--- config.mk ---
export PLATFORM = asap7
export DESIGN_NAME = score_bcd_display
export DESIGN_NICKNAME = d
export VERILOG_FILES = /design/src/rtl/dj_score_pkg.sv /design/src/rtl/score_bcd_display_dabble_step.sv /design/src/rtl/score_bcd_display.sv
export SDC_FILE = /design/constraint.sdc
export NUM_CORES = 1
export LEC_CHECK = 0
export ABC_AREA = 1
export ABC_CLOCK_PERIOD_IN_PS = 332
export BUFFER_PORTS_ARGS = -buffer_cell BUFx2_ASAP7_75t_R
export CORE_MARGIN = 1.2
export CORE_UTILIZATION = 60
export CORNER = BC
export DETAILED_ROUTE_END_ITERATION = 10
export GPL_ROUTABILITY_DRIVEN = 0
export MAX_ROUTING_LAYER = M5
export PLACE_DENSITY = 0.93
export SKIP_LAST_GASP = 1
export SLEW_MARGIN = 20
export SYNTH_ARGS = -nofsm -noshare
export SYNTH_HDL_FRONTEND = slang
export SYNTH_HIERARCHICAL = 1
export SYNTH_MINIMUM_KEEP_SIZE = 0
export SYNTH_SLANG_ARGS = --single-unit
export TNS_END_PERCENT = 50
--- constraint.sdc ---
# times in ps, capacitances in fF
create_clock -name Clk -period 332 [get_ports Clk]
set_clock_uncertainty 15 [all_clocks]
set_input_delay 16.6 -clock Clk [delete_from_list [all_inputs] [get_ports Clk]]
set_output_delay 16.6 -clock Clk [all_outputs]
set_load 0.5 [all_outputs]
--- src/rtl/dj_score_pkg.sv ---
// Shared constants, types and helpers for the on-screen score display path.
package dj_score_pkg;

  localparam int SCORE_W = 20;
  localparam int DIGITS  = 6;
  localparam int ITER_W  = $clog2(SCORE_W);
  localparam logic [SCORE_W-1:0] SAT_MAX = SCORE_W'(999999);

  typedef enum logic [1:0] {S_IDLE, S_LOAD, S_SHIFT, S_DONE} score_state_t;

  typedef logic [4*DIGITS-1:0] bcd_t;

  // A digit is blanked when it and every digit above it is zero; the units
  // digit is never blanked so a score of zero still shows a single "0".
  function automatic logic [DIGITS-1:0] blank_mask_of(input bcd_t bcd);
    logic [DIGITS-1:0] mask;
    logic              all_zero;
    mask     = '0;
    all_zero = 1'b1;
    for (int i = DIGITS-1; i >= 1; i--) begin
      all_zero = all_zero & (bcd[4*i +: 4] == 4'd0);
      mask[i]  = all_zero;
    end
    return mask;
  endfunction

endpackage

--- src/rtl/score_bcd_display_dabble_step.sv ---
// One double-dabble iteration: add 3 to every BCD digit >= 5, then shift the
// combined {bcd, bin} register left by one bit.
module bcd_dabble_step
  import dj_score_pkg::*;
(
  input  bcd_t               bcd_in,
  input  logic [SCORE_W-1:0] bin_in,
  output bcd_t               bcd_out,
  output logic [SCORE_W-1:0] bin_out
);

  bcd_t                        adj;
  logic [4*DIGITS+SCORE_W-1:0] work;

  // Digits never exceed 9 between shifts, so the 4-bit add-3 cannot wrap.
  always_comb begin
    adj = bcd_in;
    for (int i = 0; i < DIGITS; i++) begin
      if (bcd_in[4*i +: 4] >= 4'd5) begin
        adj[4*i +: 4] = bcd_in[4*i +: 4] + 4'd3;
      end
    end
    work               = {adj, bin_in} << 1;
    {bcd_out, bin_out} = work;
  end

endmodule

--- src/rtl/score_bcd_display.sv ---
// Per-frame score sampler: clamps Score, converts it to BCD with a sequential
// double-dabble engine, keeps a session high score and a leading-zero mask.
module score_bcd_display
  import dj_score_pkg::*;
(
  input  logic                Clk,
  input  logic                Reset_n,
  input  logic                frame_clk,
  input  logic [SCORE_W-1:0]  Score,
  input  logic                hi_clear,
  output logic [4*DIGITS-1:0] bcd_digits,
  output logic [4*DIGITS-1:0] hi_digits,
  output logic [SCORE_W-1:0]  hi_score,
  output logic [DIGITS-1:0]   blank_mask,
  output logic                sat,
  output logic                busy,
  output logic                done
);

  score_state_t       state_q, state_d;
  logic               fv_q;
  logic               req;
  logic [SCORE_W-1:0] bin_q, val_q;
  bcd_t               bcd_q;
  logic               sat_work_q;
  logic [ITER_W-1:0]  iter_q;
  bcd_t               bcd_next;
  logic [SCORE_W-1:0] bin_next;
  logic               over;

  assign req  = frame_clk & ~fv_q;
  assign over = (Score > SAT_MAX);
  assign busy = (state_q != S_IDLE);
  assign done = (state_q == S_DONE);

  bcd_dabble_step u_step (
    .bcd_in  (bcd_q),
    .bin_in  (bin_q),
    .bcd_out (bcd_next),
    .bin_out (bin_next)
  );

  // State register and vsync edge-detect history.
  always_ff @(posedge Clk or negedge Reset_n) begin
    if (!Reset_n) begin
      state_q <= S_IDLE;
      fv_q    <= 1'b0;
    end else begin
      state_q <= state_d;
      fv_q    <= frame_clk;
    end
  end

  // Next-state logic; requests outside IDLE are simply dropped.
  always_comb begin
    state_d = state_q;
    case (state_q)
      S_IDLE:  if (req) state_d = S_LOAD;
      S_LOAD:  state_d = S_SHIFT;
      S_SHIFT: if (iter_q == ITER_W'(SCORE_W-1)) state_d = S_DONE;
      S_DONE:  state_d = S_IDLE;
      default: state_d = S_IDLE;
    endcase
  end

  // Conversion work registers, kept apart from the visible outputs.
  always_ff @(posedge Clk or negedge Reset_n) begin
    if (!Reset_n) begin
      bin_q      <= '0;
      val_q      <= '0;
      bcd_q      <= '0;
      sat_work_q <= 1'b0;
      iter_q     <= '0;
    end else begin
      case (state_q)
        S_LOAD: begin
          bin_q      <= over ? SAT_MAX : Score;
          val_q      <= over ? SAT_MAX : Score;
          sat_work_q <= over;
          bcd_q      <= '0;
          iter_q     <= '0;
        end
        S_SHIFT: begin
          bcd_q  <= bcd_next;
          bin_q  <= bin_next;
          iter_q <= iter_q + ITER_W'(1);
        end
        default: ;
      endcase
    end
  end

  // Visible score outputs change only on the DONE edge.
  always_ff @(posedge Clk or negedge Reset_n) begin
    if (!Reset_n) begin
      bcd_digits <= '0;
      sat        <= 1'b0;
      blank_mask <= {{(DIGITS-1){1'b1}}, 1'b0};
    end else if (state_q == S_DONE) begin
      bcd_digits <= bcd_q;
      sat        <= sat_work_q;
      blank_mask <= blank_mask_of(bcd_q);
    end
  end

  // High score tracking; a clear pulse overrides a coincident update.
  always_ff @(posedge Clk or negedge Reset_n) begin
    if (!Reset_n) begin
      hi_score  <= '0;
      hi_digits <= '0;
    end else if (hi_clear) begin
      hi_score  <= '0;
      hi_digits <= '0;
    end else if ((state_q == S_DONE) && (val_q > hi_score)) begin
      hi_score  <= val_q;
      hi_digits <= bcd_q;
    end
  end

endmodule

--- asap7_excerpts/config.mk ---
# Excerpt of asap7/config.mk
# The design's config.mk overrides what is set with ?=.
export DONT_USE_CELLS          = *x1p*_ASAP7* *xp*_ASAP7*
export DONT_USE_CELLS          += SDF* ICG*
export PLACE_DENSITY ?= 0.60
export MIN_ROUTING_LAYER       ?= M2
export MIN_CLK_ROUTING_LAYER   ?= M4
export MAX_ROUTING_LAYER       ?= M7
--- asap7_excerpts/tech.lef ---
# Excerpt of asap7/lef/asap7_tech_1x_201209.lef
LAYER M2
  TYPE ROUTING ;
  DIRECTION HORIZONTAL ;
  WIDTH 0.018 ;
  PITCH 0.045 0.036 ;
END M2
LAYER M3
  TYPE ROUTING ;
  DIRECTION VERTICAL ;
  PITCH 0.036 ;
  WIDTH 0.018 ;
END M3
LAYER M4
  TYPE ROUTING ;
  DIRECTION HORIZONTAL ;
  PITCH 0.048 ;
  WIDTH 0.024 ;
END M4
LAYER M5
  TYPE ROUTING ;
  DIRECTION VERTICAL ;
  PITCH 0.048 ;
  WIDTH 0.024 ;
END M5
LAYER M6
  TYPE ROUTING ;
  DIRECTION HORIZONTAL ;
  PITCH 0.064 ;
  WIDTH 0.032 ;
END M6
LAYER M7
  TYPE ROUTING ;
  DIRECTION VERTICAL ;
  PITCH 0.064 ;
  WIDTH 0.032 ;
  TYPE ROUTING ;
  DIRECTION VERTICAL ;
END M7
# Excerpt of asap7/lef/asap7sc7p5t_28_R_1x_220121a.lef
SITE asap7sc7p5t
  CLASS CORE ;
  SIZE 0.054 BY 0.270 ;
END asap7sc7p5t
--- asap7_excerpts/setRC.tcl ---
# Excerpt of asap7/setRC.tcl
# kohm/um and fF/um, for estimates until the routed wires are extracted.
set_layer_rc -layer M2 -resistance 4.62311E-02 -capacitance 1.84542E-01
set_layer_rc -layer M3 -resistance 3.63251E-02 -capacitance 1.53955E-01
set_layer_rc -layer M4 -resistance 2.03083E-02 -capacitance 1.89434E-01
set_layer_rc -layer M5 -resistance 1.93005E-02 -capacitance 1.71593E-01
set_layer_rc -layer M6 -resistance 1.18619E-02 -capacitance 1.76146E-01
set_layer_rc -layer M7 -resistance 1.25311E-02 -capacitance 1.47030E-01
set_wire_rc -signal -resistance 3.23151E-02 -capacitance 1.73323E-01
set_wire_rc -clock -resistance 5.13971E-02 -capacitance 1.44549E-01
--- asap7_excerpts/cells.lib ---
/* An excerpt, not the whole library; the values are those that the flow read. It holds, for a
   selection of cell families, the type with the most total area after synthesis of run 1. Some
   cells of the worst setup path after layout of run 1 are included. Delay tables are given for some
   arcs of that path. Units and nominal conditions, the same in each file, are given once. Other
   cells, attributes and tables are omitted. */
/* asap7/lib/NLDM/asap7sc7p5t_INVBUF_RVT_FF_nldm_220122.lib.gz */
library (asap7sc7p5t_INVBUF_RVT_FF_nldm_211120) {
  delay_model : table_lookup;
  capacitive_load_unit (1,ff);
  leakage_power_unit : "1pW";
  time_unit : "1ps";
  voltage_unit : "1V";
  nom_temperature : 0;
  nom_voltage : 0.77;
  operating_conditions (PVT_0P77V_0C) {
    process : 1;
    temperature : 0;
    voltage : 0.77;
  }
  lu_table_template (delay_template_7x7_x1) {
    variable_1 : input_net_transition;
    variable_2 : total_output_net_capacitance;
  }
  cell (BUFx6f_ASAP7_75t_R) {
    area : 0.1458;
    pin (Y) {
      direction : output;
      function : "A";
      timing () {
        related_pin : "A";
        timing_sense : positive_unate;
        timing_type : combinational;
        cell_rise (delay_template_7x7_x1) {
          index_1 ("5, 10, 20, 40, 80, 160, 320");
          index_2 ("2.88, 5.76, 11.52, 23.04, 46.08, 92.16, 184.32");
          values ( \
            "11.1796, 12.8783, 15.8158, 21.211, 31.6714, 52.4367, 93.878", \
            "12.7552, 14.4453, 17.3573, 22.7503, 33.1754, 54.0266, 95.4381", \
            "15.2904, 17.0001, 19.9247, 25.3504, 35.7968, 56.5456, 97.9057", \
            "18.7636, 20.5212, 23.5191, 28.9429, 39.4394, 60.216, 101.649", \
            "23.2679, 25.1298, 28.2278, 33.6601, 44.03, 64.9119, 106.453", \
            "28.7549, 30.8306, 34.1025, 39.6278, 50.11, 70.8639, 112.367", \
            "34.8474, 37.2272, 40.9109, 46.8083, 57.3144, 77.7961, 119.399" \
          );
        }
      }
    }
    pin (A) {
      direction : input;
      capacitance : 1.33316;
      rise_capacitance : 1.33316;
      fall_capacitance : 1.32962;
    }
  }
  cell (INVx1_ASAP7_75t_R) {
    area : 0.04374;
    leakage_power () {
      value : 32.6162;
    }
    pin (Y) {
      direction : output;
      function : "!A";
    }
    pin (A) {
      direction : input;
      capacitance : 0.683716;
      rise_capacitance : 0.683678;
      fall_capacitance : 0.683716;
    }
  }
}
/* asap7/lib/NLDM/asap7sc7p5t_OA_RVT_FF_nldm_211120.lib.gz */
library (asap7sc7p5t_OA_RVT_FF_nldm_211120) {
  cell (OAI21x1_ASAP7_75t_R) {
    area : 0.11664;
    leakage_power () {
      value : 91.5746;
    }
    pin (Y) {
      direction : output;
      function : "(!A1 * !A2) + (!B)";
    }
    pin (A1) {
      direction : input;
      capacitance : 1.23921;
      rise_capacitance : 1.23921;
      fall_capacitance : 1.22492;
    }
    pin (A2) {
      direction : input;
      capacitance : 1.07892;
      rise_capacitance : 1.07761;
      fall_capacitance : 1.07892;
    }
    pin (B) {
      direction : input;
      capacitance : 1.37889;
      rise_capacitance : 1.37827;
      fall_capacitance : 1.37889;
    }
  }
}
/* asap7/lib/NLDM/asap7sc7p5t_SIMPLE_RVT_FF_nldm_211120.lib.gz */
library (asap7sc7p5t_SIMPLE_RVT_FF_nldm_250407) {
  lu_table_template (delay_template_7x7) {
    variable_1 : input_net_transition;
    variable_2 : total_output_net_capacitance;
  }
  cell (NAND2x1_ASAP7_75t_R) {
    area : 0.08748;
    cell_leakage_power : 73.0228;
    leakage_power () {
      value : 73.0228;
    }
    pin (Y) {
      direction : output;
      function : "(!A) + (!B)";
      timing () {
        related_pin : "B";
        timing_sense : negative_unate;
        timing_type : combinational;
        cell_rise (delay_template_7x7) {
          index_1 ("5, 10, 20, 40, 80, 160, 320");
          index_2 ("0.72, 1.44, 2.88, 5.76, 11.52, 23.04, 46.08");
          values ( \
            "6.22961, 8.31209, 12.2772, 19.9626, 35.14, 65.3641, 125.764", \
            "7.80387, 9.91639, 13.8902, 21.6295, 36.8554, 67.1283, 127.512", \
            "10.0462, 12.84, 17.2648, 25.0184, 40.2995, 70.6058, 131.058", \
            "13.3297, 16.99, 22.7989, 31.8865, 47.2529, 77.6117, 138.115", \
            "18.2496, 23.0692, 30.6842, 42.7136, 61.0688, 91.7357, 152.261", \
            "25.8527, 32.0535, 42.1948, 58.0262, 82.2779, 119.461, 180.477", \
            "38.1517, 46.3585, 59.5284, 80.5217, 112.785, 161.697, 236.168" \
          );
        }
      }
    }
    pin (A) {
      direction : input;
      capacitance : 1.07898;
      rise_capacitance : 1.07898;
      fall_capacitance : 1.04531;
    }
    pin (B) {
      direction : input;
      capacitance : 1.08055;
      rise_capacitance : 1.07894;
      fall_capacitance : 1.08055;
    }
  }
  cell (NOR2x1_ASAP7_75t_R) {
    area : 0.08748;
    cell_leakage_power : 45.8729;
    leakage_power () {
      value : 45.8729;
    }
    pin (Y) {
      direction : output;
      function : "(!A * !B)";
      timing () {
        related_pin : "A";
        timing_sense : negative_unate;
        timing_type : combinational;
        cell_fall (delay_template_7x7) {
          index_1 ("5, 10, 20, 40, 80, 160, 320");
          index_2 ("0.72, 1.44, 2.88, 5.76, 11.52, 23.04, 46.08");
          values ( \
            "6.96654, 8.75091, 12.1944, 18.948, 32.341, 59.0431, 112.399", \
            "8.47459, 10.2766, 13.7406, 20.5226, 33.9263, 60.629, 113.963", \
            "10.7685, 13.0528, 16.8839, 23.7075, 37.1277, 63.8568, 117.242", \
            "13.8616, 16.8677, 21.8466, 29.9675, 43.6113, 70.3589, 123.718", \
            "18.0619, 21.9238, 28.4973, 39.1519, 55.9191, 83.3349, 136.721", \
            "23.8376, 28.8276, 37.3514, 51.4132, 73.4674, 107.691, 162.808", \
            "31.9482, 38.4618, 49.5851, 67.7862, 96.8577, 141.957, 211.3" \
          );
        }
      }
    }
    pin (A) {
      direction : input;
      capacitance : 1.08944;
      rise_capacitance : 1.05275;
      fall_capacitance : 1.08944;
    }
    pin (B) {
      direction : input;
      capacitance : 1.10419;
      rise_capacitance : 1.10419;
      fall_capacitance : 1.10223;
    }
  }
}
/* asap7/lib/NLDM/asap7sc7p5t_SEQ_RVT_FF_nldm_220123.lib */
library (asap7sc7p5t_SEQ_RVT_FF_nldm_220123) {
  cell (DFFASRHQNx1_ASAP7_75t_R) {
    area : 0.37908;
    leakage_power () {
      value : 190.671;
    }
    pin (QN) {
      direction : output;
      function : "IQN";
    }
    pin (CLK) {
      direction : input;
      capacitance : 0.503152;
      rise_capacitance : 0.503152;
      fall_capacitance : 0.502958;
    }
    pin (D) {
      direction : input;
      capacitance : 0.623429;
      rise_capacitance : 0.623429;
      fall_capacitance : 0.620511;
    }
    pin (RESETN) {
      direction : input;
      capacitance : 0.802909;
      rise_capacitance : 0.802909;
      fall_capacitance : 0.800303;
    }
    pin (SETN) {
      direction : input;
      capacitance : 1.16446;
      rise_capacitance : 1.16211;
      fall_capacitance : 1.16446;
    }
    ff (IQN,IQNN) {
      clear : "!SETN";
      clocked_on : "CLK";
      next_state : "!D";
      preset : "!RESETN";
    }
  }
}
---- Use of the excerpt's cells after synthesis of run 1 ----
instances and area
  cell type                      count  area (µm²)
  DFFASRHQNx1                    147    55.725
  NAND2x1                        103    9.010
  NOR2x1                         98     8.573
  INVx1                          176    7.698
  OAI21x1                        59     6.882
  BUFx6f                         15     2.187
  types not in the excerpt (33)  337    39.118
  all cells                      935    129.193

---- Worst setup path after layout of run 1, arc by arc ----
With extracted wires. A load is pins plus wire; the timer also models wire resistance, so a delay can differ from the table's value at that load.
launch
  kind .................................... register to register
  clock arrival at the launching flip-flop .. 62.4 ps
arcs
  cell type    arc      edge in and out  wire delay to the input (ps)  slew at the input (ps)  load (fF)  arc delay (ps)  output arrival (ps)
  DFFASRHQNx1  CLK->QN  rise->fall       0.0                           12.2                    6.27       59.6            122.0
  XNOR2x1      A->Y     fall->fall       0.4                           44.3                    1.44       23.4            145.7
  NAND2x1      B->Y     fall->rise       0.2                           15.5                    2.17       13.6            159.5
  INVx1        A->Y     rise->fall       0.2                           19.4                    2.61       13.3            172.9
  NAND2x1      B->Y     fall->rise       0.3                           17.5                    1.11       10.9            184.1
  NOR2x1       A->Y     rise->fall       0.1                           13.1                    1.47       11.1            195.3
  NAND2x1      B->Y     fall->rise       0.2                           12.7                    2.32       13.2            208.7
  OAI21x1      A2->Y    rise->fall       0.1                           19.4                    1.27       9.6             218.4
  AOI21x1      B->Y     fall->rise       0.0                           17.2                    11.17      36.8            255.2
  BUFx6f       A->Y     rise->rise       3.4                           73.2                    24.30      30.7            289.3
  OAI21x1      A2->Y    rise->fall       3.8                           33.4                    2.21       13.5            306.6
  NAND2x2      A->Y     fall->rise       0.2                           29.0                    0.76       12.8            319.6
end of the path
  arrival ................................. 319.7 ps
  required time ........................... 363.4 ps
  slack ................................... 43.7 ps

==> impl_results.rst, run 1 <==
.. list-table::
   :header-rows: 1

   * - Metric
     - Value
   * - Top cells by area in the synthesized netlist
     - DFFASRHQNx1, NAND2x1, NOR2x1
   * - Number of levels the H-tree was split into
     - 4
   * - Share of the synthesized area in the top cell type
     - roughly 43%
   * - Number of standard cells after synthesis
     - a little over 900
   * - Share of cells above drive strength 1
     - ~25%
   * - Most used flip-flop cell after synthesis
     - DFFASRHQNx1
   * - Synthesis Warnings
     - 33
   * - Required time worst endpoint
     - ~360 ps
   * - Library cell used as clock root buffer
     - BUFx4
   * - Cell leakage power
     - 73.79 nW
   * - Final core utilization
     - approximately three quarters
   * - Total negative setup slack
     - 0 ps
   * - Detailed placer's ending HPWL
     - about 1.7 mm
   * - Critical Path Fanout Max
     - 19
   * - Transition time at the pin with the least slew margin
     - around 190 ps
   * - Hold Path Class
     - input port to flop
   * - Area delta synth->final
     - 18.56%
   * - Number of slew-limit violations in the final report
     - 0
   * - Width of the chip
     - ~17 µm
   * - Drt wl/cell
     - 1.844 µm
   * - Category of the worst setup path capture point
     - flop
   * - IO Count
     - between 100 and 150
   * - Area of combinational cells with multiple inputs
     - between 50 and 60 µm²
   * - Fill cell instance count of the final layout
     - around 900
   * - Count of endpoints failing hold in the final timing report
     - 0
   * - Cell taking the most area after synthesis
     - DFFASRHQNx1
   * - Share of the cycle needed by the critical path after routing
     - between 80% and 90%
   * - First drt pass iteration count
     - 4
   * - Core Box Area
     - between 200 and 250 µm²
   * - Floorplan die height
     - approximately 17 µm
   * - Maximum number of pins on one net before global-route repair
     - between 80 and 90
   * - Aggregate routed wire length
     - roughly 2.5 mm
   * - Setup repair after global routing missed its margin
     - no
   * - Achievable Freq
     - between 3 and 4 GHz
   * - Insertion delay to the later sink of the worst-skew pair
     - between 60 and 70 ps
   * - Smallest hold slack
     - between 2 and 2.5 ps
   * - Synthesis-stage register bit count
     - 147
   * - Max clock buf depth
     - 2
   * - Buffers on Ports
     - just under 100
   * - Post-synth cell types
     - 39
   * - VDD IR-drop max
     - around 0.0070 V
   * - Mapped cell area
     - 129.2 µm²
   * - Number of remaining DRC errors
     - 0
   * - Inserted Clock Buffers
     - 17
   * - TritonCTS clock tree
     - built
   * - Via count of the first global-routing pass
     - 8271
   * - Post-layout net count
     - about 1300
   * - Initial Util
     - 61.92%
   * - Cells resized by post-CTS repair
     - 0
   * - Power per Cell Area
     - 21350 nW/µm²
   * - Post-Syn Area per Cell
     - between 0.1 and 0.15 µm²
   * - CP Launch Type
     - flop
   * - Diodes inserted
     - 0
   * - Num rows
     - 53
   * - Worst slew slack as a fraction of its limit
     - ~40%
   * - Portion of the post-synthesis area used by sequential elements
     - 43.13%
   * - Clk sink count
     - 147
   * - Status
     - complete, no violations
   * - Number of maximum-capacitance violations
     - 0
   * - 1st-iter DRT viols
     - 259
   * - Clock Pin Slew Worst Setup and Hold Paths
     - 13 ps
   * - Setup-failing EPs final
     - 0
   * - Tmin final
     - just under 300 ps
   * - Count of vias placed by the detailed router
     - approximately 8800
   * - Data arrival time of the critical path
     - between 300 and 400 ps
   * - Category of the critical setup timing path
     - flop to flop
   * - First-pass GRT wire length
     - just over 4 mm
   * - Ys async rst share
     - 100.0%
   * - Register area
     - 55.72 µm²
   * - GR Util All Layers
     - 14.25%
   * - Die Outline Area
     - 291.5 µm²
   * - Remaining global-route overflow
     - 0
   * - Routed via count divided by cell count
     - ~6.5
   * - Post-detailed-route count of antenna-violating nets
     - 0
   * - Post-CTS Repair Setup Buffers
     - 0
==> kinds of logic after synthesis <==
group,after synthesis,share of synthesized area [%]
simple gates,291,23.04
buf+inv,257,11.45
fa+ha+maj,5,0.5078
other cells,3,0.1016
flops,147,43.13
compound gates,214,19.41
xor+xnor,18,2.347
==> registers in the layout (all words and copies together), names as in the netlist <==
register	cells
hi_score	20
bcd_q	24
sat	1
bin_q	20
hi_digits	24
val_q	20
bcd_digits	24
sat_work_q	1
blank_mask	5
iter_q	5
state_q	2
fv_q	1
==> worst max-delay path: stages (launching register included) <==
cell and delay (ps):
DFFASRHQNx1 60, XNOR2x1 23, NAND2x1 14, INVx1 13
NAND2x1 11, NOR2x1 11, NAND2x1 13, OAI21x1 10
AOI21x1 37, BUFx6f 31, OAI21x1 14, NAND2x2 13
==> routing by layer <==
metal	vias up	GRT usage, %	wire [µm]
M1	3335	-	-
M5	0	2.525	66
M2	4798	24.47	817
M4	69	2.937	291
M6	0	-	0
M7	-	-	0
M3	592	23.37	1326
==> timing repair <==
| action | 4_1_cts | 5_1_grt |
|---|---|---|
| hold buffers | 92 | 2 |
| endpoints found under the hold margin | 193 | 2 |
| setup endpoints to repair | 0 | 0 |
==> per-stage QoR <==
stage | std cells | worst slack (ps) | total power, mW | instance area [µm²]
5_1_grt | 1356 | 36.10 | 3.382 | 153.2
3_3_place_gp | 1230 | 58.40 | 2.535 | 141.0
6_report | 1356 | 43.73 | 3.270 | 153.2
2_1_floorplan | 1081 | 79.47 | 2.429 | 135.6
4_1_cts | 1354 | 49.97 | 3.263 | 153.0
3_5_place_dp | 1230 | 53.38 | 2.562 | 141.0
==> report_power, final <==
part	internal (mW)	switching [mW]
clock	0.338	0.294
sequential	0.826	0.182
combinational	0.674	0.955
==> worst paths after layout <==
path                                                 from                         to  slack (ps)  cells past startpoint
worst max-delay path                val_q[10]$_DFFE_PN0P_    hi_score[1]$_DFFE_PN0P_          44                     11
max in group asynchronous                         Reset_n       val_q[0]$_DFFE_PN0P_         180                      7
worst max register to register      val_q[10]$_DFFE_PN0P_    hi_score[1]$_DFFE_PN0P_          44                     11
worst min-delay path                             hi_clear  hi_digits[17]$_DFFE_PN0P_           2                      4
min in group asynchronous                         Reset_n      bcd_q[13]$_DFFE_PN0P_          13                      6
worst min register to register  blank_mask[2]$_DFFE_PN1P_  blank_mask[2]$_DFFE_PN1P_          25                      1
==> synthesized netlist by cell type, drive strengths merged, types with 12 or more instances <==
master     number
AO22           31
NAND2         121
AO21           48
INV           188
DFFASRHQN     147
BUF            69
AOI211         12
OAI21          59
AOI21          45
XOR2           12
AND2           16
AND3           18
NAND3          22
NOR2          103
==> cells in the final DEF, fill, tap and decap left out, drive strengths merged, types with 31 or more instances in the layout <==
| master | Yosys | final |
|---|---|---|
| AO22 | 31 | 31 |
| NOR2 | 103 | 103 |
| NAND2 | 121 | 121 |
| AOI21 | 45 | 45 |
| DFFASRHQN | 147 | 147 |
| INV | 188 | 198 |
| BUF | 69 | 226 |
| OAI21 | 59 | 59 |
| AO21 | 48 | 48 |
| TIEHI | 1 | 147 |
==> area by class of cell <==
| type | instances | area share [%] |
|---|---|---|
| clock inverters | 12 | 1.038 |
| clock buffers | 20 | 2.446 |
| tie cells | 149 | 4.255 |
| repair buffers | 206 | 10.13 |
| well taps | 106 | 2.018 |
| multi-input cells | 528 | 38.22 |
| inverters | 188 | 5.521 |
| flip-flops and latches | 147 | 36.38 |
(Power assumes the default switching activity.)
==> inputs of run 2 (changes only) <==
- ABC_CLOCK_PERIOD_IN_PS: 332 -> 360
- CORE_UTILIZATION: 60 -> 61
- PLACE_DENSITY: 0.93 -> 0.95
- clock period: 332 -> 360 ps (I/O delays scaled with it)
==> impl_results.rst, run 2 (synthesis results as in run 1) <==
.. list-table::
   :header-rows: 1

   * - Metric
     - Value
   * - Status
     - complete, no violations
   * - CP cell instances
     - NOR2x1 -> BUFx3 -> BUFx2
   * - Insertion delay to the later sink of the worst-skew pair
     - 63 ps
   * - Smallest hold slack
     - 3.007 ps
   * - Post-detailed-route count of antenna-violating nets
     - 0
   * - Number of levels the H-tree was split into
     - 4
   * - Slowest-stage cell, CP
     - DFFASRHQNx1
   * - Detailed placer's ending HPWL
     - ~1.7 mm
   * - Share of cells above drive strength 1
     - about a quarter
   * - Tmin final
     - ~300 ps
   * - Count of endpoints failing hold in the final timing report
     - 0
   * - Category of the critical setup timing path
     - flop to output port
   * - Inserted Clock Buffers
     - 17
   * - Achievable Freq
     - ~3.4 GHz
   * - Maximum number of pins on one net before global-route repair
     - 55
   * - Share of the cycle needed by the critical path after routing
     - 81.65%
   * - Highest-count cells in the layout ignoring fill and taps
     - BUFx2, INVx1, DFFASRHQNx1, TIEHIx1, NAND2x1
   * - GR Util All Layers
     - 14.68%
   * - 1st-iter DRT viols
     - ~150
   * - Category of the worst setup path capture point
     - output port
   * - Biggest registers after layout
     - bcd_digits: 24 flops, bcd_q: 24 flops, hi_digits: 24 flops
   * - Buffers on Ports
     - between 90 and 100
   * - Cell leakage power
     - 73.99 nW
   * - Most common library cell in the layout ignoring fill and taps
     - BUFx2
   * - Transition time at the pin with the least slew margin
     - around 200 ps
   * - Die Outline Area
     - between 200 and 300 µm²
   * - Tot Pwr
     - a little over 3 mW
   * - Clk sink count
     - around 150
   * - Area delta synth->final
     - 18.44%
   * - Count of vias placed by the detailed router
     - 8925
   * - Number of remaining DRC errors
     - 0
   * - Register area
     - about 56 µm²
   * - Max clock buf depth
     - 2
   * - TritonCTS clock tree
     - built
   * - Setup repair after global routing missed its margin
     - no
   * - Library cell used as clock root buffer
     - BUFx4
   * - Aggregate routed wire length
     - about 2.6 mm
   * - Floorplan die height
     - around 17 µm
   * - Diodes inserted
     - 0
   * - Clock Pin Slew Worst Setup and Hold Paths
     - roughly 12 ps
   * - Width of the chip
     - approximately 17 µm
   * - Required time worst endpoint
     - between 300 and 400 ps
   * - Hold Path Class
     - input port to flop
   * - Number of slew-limit violations in the final report
     - 0
   * - Net switching power
     - roughly 1.3 mW
   * - Area of combinational cells with multiple inputs
     - roughly 59 µm²
   * - Data arrival time of the critical path
     - ~260 ps
   * - Drt wl/cell
     - between 1.5 and 2 µm
   * - CP Launch Type
     - flop
   * - Routed via count divided by cell count
     - 6.567
   * - Total negative setup slack
     - 0 ps
   * - Comb pwr share
     - 49.5%
   * - Number of maximum-capacitance violations
     - 0
   * - First-pass GRT wire length
     - about 4.2 mm
   * - Post-layout net count
     - between 1000 and 1500
   * - IO Count
     - just over 100
   * - Num rows
     - 53
   * - Post-route design area
     - approximately 150 µm²
   * - Critical Path Fanout Max
     - between 40 and 50
   * - Area after detailed placement
     - between 100 and 150 µm²
   * - Remaining global-route overflow
     - 0
   * - Core Box Area
     - slightly above 200 µm²
   * - Worst slew slack as a fraction of its limit
     - 38.68%
   * - First drt pass iteration count
     - 3
   * - Cells resized by post-CTS repair
     - 0
   * - Internal cell power
     - 1.721 mW
   * - Via count of the first global-routing pass
     - 8520
   * - Clock power frac
     - about a fifth
   * - Setup-failing EPs final
     - 0
   * - Initial Util
     - between 60% and 70%
   * - R2R cell count
     - 8
   * - Share of total power consumed by net switching
     - a little over two fifths
   * - Peak per-stage delay on the critical path
     - approximately 70 ps
   * - Number of stages on the worst hold path
     - 6
   * - VDD IR-drop max
     - between 0.008 and 0.009 V
   * - Sequential fraction of design power
     - about 31%
   * - Fill cell instance count of the final layout
     - slightly below 900
   * - Power per Cell Area
     - 19820 nW/µm²
## run 2: cell count changes in the layout (fill, tap and decap cells not counted), moves of 2 or more
| cell | before | now |
|---|---|---|
| INVx4 | 2 | 6 |
| BUFx6f | 5 | 1 |
| BUFx2 | 194 | 191 |
| INVx5 | 6 | 2 |
| BUFx3 | 9 | 18 |
| BUFx8 | 0 | 2 |
## run 2: metal layers
layer | routed length, µm | vias to the layer above | global-route usage, %
M1 | - | 3337 | -
M2 | 842 | 4853 | 25.81
M3 | 1338 | 668 | 23.90
M4 | 316 | 67 | 2.891
M5 | 59 | 0 | 2.318
M6 | 0 | 0 | -
M7 | 0 | - | -
## run 2: power by group through the flow
stage	registers [mW]	logic (mW)	clock network (mW)
after floorplan	0.903	1.34	0
after global placement	0.934	1.41	0
after detailed placement	0.938	1.43	0
after CTS	0.929	1.49	0.602
after global routing	0.941	1.57	0.622
final	0.931	1.50	0.600
## run 2: critical path, delay by kind of cell (launching register included)
family                 cells  cell delay (ps)
buffers and inverters      2               82
and+or+nand+nor            1               31
DFF                        1               70
## run 2: worst paths after layout
path	start	to	slack [ps]
worst max-delay path	state_q[0]$_DFFE_PN0P_	done	66
worst min-delay path	Score[19]	val_q[19]$_DFFE_PN0P_	3
worst max register to register	state_q[0]$_DFFE_PN0P_	iter_q[4]$_DFFE_PN0P_	73
worst min register to register	blank_mask[2]$_DFFE_PN1P_	blank_mask[2]$_DFFE_PN1P_	25
max in group asynchronous	Reset_n	bcd_digits[0]$_DFFE_PN0P_	241
min in group asynchronous	Reset_n	bcd_digits[15]$_DFFE_PN0P_	5
## run 2: final cells by class
class / instances / share of cell area (%)
clock buffer: 22 / 2.782
inverter: 188 / 5.526
tie: 149 / 4.259
tap: 106 / 2.020
timing repair buffer: 209 / 10.18
multi-input combinational: 528 / 38.26
clock inverter: 10 / 0.5622
sequential: 147 / 36.42
## run 2: repair_timing
item | 4_1_cts | 5_1_grt
setup buffers | 0 | 0
endpoints found under the setup margin | 0 | 0
endpoints found under the hold margin | 116 | 0
hold buffers | 92 | 0
## run 2: through the flow
stage          cells  util, %  setup WS [ps]
2_1_floorplan   1081        -          107.5
3_3_place_gp    1235    68.18          90.01
3_5_place_dp    1235    68.18          88.73
4_1_cts         1359    73.89          71.38
5_1_grt         1359    73.89          56.12
6_report        1359    73.89          66.08
==> inputs of run 3 (changes only) <==
- ABC_CLOCK_PERIOD_IN_PS: 360 -> 240
- CORE_UTILIZATION: 61 -> 54
- PLACE_DENSITY: 0.95 -> 0.89
- clock period: 360 -> 240 ps (I/O delays scaled with it)
==> impl_results.rst, run 3 (synthesis results as in run 1) <==
.. list-table::
   :header-rows: 1

   * - Metric
     - Value
   * - Clock power frac
     - 17.8%
   * - Clock Pin Slew Worst Setup and Hold Paths
     - around 13 ps
   * - Via count of the first global-routing pass
     - between 9000 and 10000
   * - 1st-iter DRT viols
     - between 300 and 400
   * - Setup repair after global routing missed its margin
     - yes
   * - Share of total power consumed by net switching
     - 42.12%
   * - Worst Slack Setup Final
     - -16.96 ps
   * - Required time worst endpoint
     - 213 ps
   * - Inserted Clock Buffers
     - 17
   * - Count of vias placed by the detailed router
     - between 9000 and 10000
   * - Biggest registers after layout
     - bcd_digits: 24 flops, bcd_q: 24 flops, hi_digits: 24 flops
   * - IO Count
     - 101
   * - Width of the chip
     - between 15 and 20 µm
   * - Number of remaining DRC errors
     - 0
   * - Num rows
     - 56
   * - Share of cells above drive strength 1
     - a little under a third
   * - Area of combinational cells with multiple inputs
     - roughly 59 µm²
   * - Core Box Area
     - 232.7 µm²
   * - Diodes inserted
     - 0
   * - Post-route design area
     - around 160 µm²
   * - Status
     - complete, but fails checks
   * - Hold Path Class
     - input port to asynchronous set/reset pin
   * - Worst slew slack as a fraction of its limit
     - 54.18%
   * - Cell leakage power
     - about 85 nW
   * - Tmin final
     - about 260 ps
   * - Achievable Freq
     - 3.892 GHz
   * - Detailed placer's ending HPWL
     - between 1.5 and 2 mm
   * - Violated checks
     - setup timing
   * - Area delta synth->final
     - 26.16%
   * - Number of levels the H-tree was split into
     - 4
   * - Total negative setup slack
     - -625.3 ps
   * - Post-detailed-route count of antenna-violating nets
     - 0
   * - First-pass GRT wire length
     - 4.520 mm
   * - Count of endpoints failing hold in the final timing report
     - 0
   * - Internal cell power
     - 2.845 mW
   * - Insertion delay to the later sink of the worst-skew pair
     - about 63 ps
   * - Setup-failing EPs final
     - 57
   * - Share of the cycle needed by the critical path after routing
     - 107.1%
   * - Library cell used as clock root buffer
     - BUFx4
   * - Max clock buf depth
     - 2
   * - Register-to-register path setup slack
     - -16 ps
   * - Initial Util
     - a little under three fifths
   * - CP Launch Type
     - flop
   * - Tot Pwr
     - 4.914 mW
   * - Power per Cell Area
     - 30150 nW/µm²
   * - Sequential fraction of design power
     - 27.3%
   * - Clk sink count
     - between 100 and 150
   * - Die Outline Area
     - around 320 µm²
   * - Number of maximum-capacitance violations
     - 0
   * - Category of the critical setup timing path
     - flop to output port
   * - TritonCTS clock tree
     - built
   * - Maximum number of pins on one net before global-route repair
     - between 60 and 70
   * - Remaining global-route overflow
     - 0
   * - Category of the worst setup path capture point
     - output port
   * - Most common library cell in the layout ignoring fill and taps
     - BUFx2
   * - Floorplan die height
     - between 15 and 20 µm
   * - Area after detailed placement
     - 148.4 µm²
   * - Aggregate routed wire length
     - about 2.8 mm
   * - Number of slew-limit violations in the final report
     - 0
   * - Buffers on Ports
     - 99
   * - GR Util All Layers
     - 14.05%
   * - Worst setup slack before clock tree synthesis
     - -7.426 ps
   * - Critical Path Fanout Max
     - 37
   * - Routed via count divided by cell count
     - between 6 and 7
   * - VDD IR-drop max
     - 0.01283 V
   * - Drt wl/cell
     - 1.891 µm
   * - Post-layout net count
     - 1358
   * - Fill cell instance count of the final layout
     - 987
   * - Highest-count cells in the layout ignoring fill and taps
     - BUFx2, INVx1, DFFASRHQNx1, TIEHIx1, NAND2x1
   * - First drt pass iteration count
     - 4
   * - Data arrival time of the critical path
     - around 230 ps
   * - Net switching power
     - between 2 and 2.5 mW
   * - Register area
     - about 56 µm²
   * - Comb pwr share
     - around 55%
   * - Transition time at the pin with the least slew margin
     - around 150 ps
==> run 3: timing repair <==
action	in CTS	in global routing
endpoints found under the hold margin	227	0
gates resized for setup	12	7
setup buffers	2	2
endpoints found under the setup margin	45	61
hold buffers	113	0
cloned	0	1
pin swaps	5	2
==> run 3: cell type report <==
type                    instances  area share [%]
multi-input cells             528           36.14
repair buffers                303           15.49
clock inverters                10          0.5457
flip-flops and latches        147           34.19
inverters                     188           5.188
clock buffers                  21           2.442
tie cells                     149           3.999
well taps                     112           2.004
==> run 3: power groups by stage <==
stage                     sequential, mW  combinational, mW  clock [mW]
after floorplan                     1.35               2.01           0
after global placement              1.35               2.44           0
after detailed placement            1.35               2.48           0
after CTS                           1.34               2.65       0.874
after global routing                1.36               2.81       0.908
final                               1.34               2.70       0.874
==> run 3: through the flow <==
step           utilization [%]  hold WS, ps  instances
2_1_floorplan                -       -28.79       1081
3_3_place_gp             63.78      -0.6794       1309
3_5_place_dp             63.78      -0.6465       1309
4_1_cts                  69.79       0.1942       1455
5_1_grt                  70.04        2.480       1458
6_report                 70.04        2.239       1458
==> run 3: metal layers <==
| metal | vias to the layer above | track usage (%) | routed length [µm] |
|---|---|---|---|
| M3 | 697 | 23.62 | 1476 |
| M7 | - | - | 0 |
| M2 | 5158 | 23.86 | 912 |
| M1 | 3526 | - | - |
| M6 | 0 | - | 0 |
| M5 | 0 | 2.939 | 97 |
| M4 | 95 | 1.954 | 270 |
==> run 3: worst paths after layout <==
kind | depth (start not counted) | end | startpoint
setup / recovery | 4 | done | state_q[1]$_DFFE_PN0P_
hold / removal | 6 | hi_score[15]$_DFFE_PN0P_ | Reset_n
setup reg to reg | 13 | hi_score[19]$_DFFE_PN0P_ | hi_score[17]$_DFFE_PN0P_
hold reg to reg | 1 | blank_mask[2]$_DFFE_PN1P_ | blank_mask[2]$_DFFE_PN1P_
max in group asynchronous | 5 | blank_mask[5]$_DFFE_PN1P_ | Reset_n
min in group Clk | 6 | bin_q[18]$_DFFE_PN0P_ | Score[18]
==> run 3: worst max-delay path, cell delays in order, from the launching register on <==
cell and delay, ps:
DFFASRHQNx1 57, NOR2x2 19, BUFx6f 22, BUFx6f 22
BUFx3 26
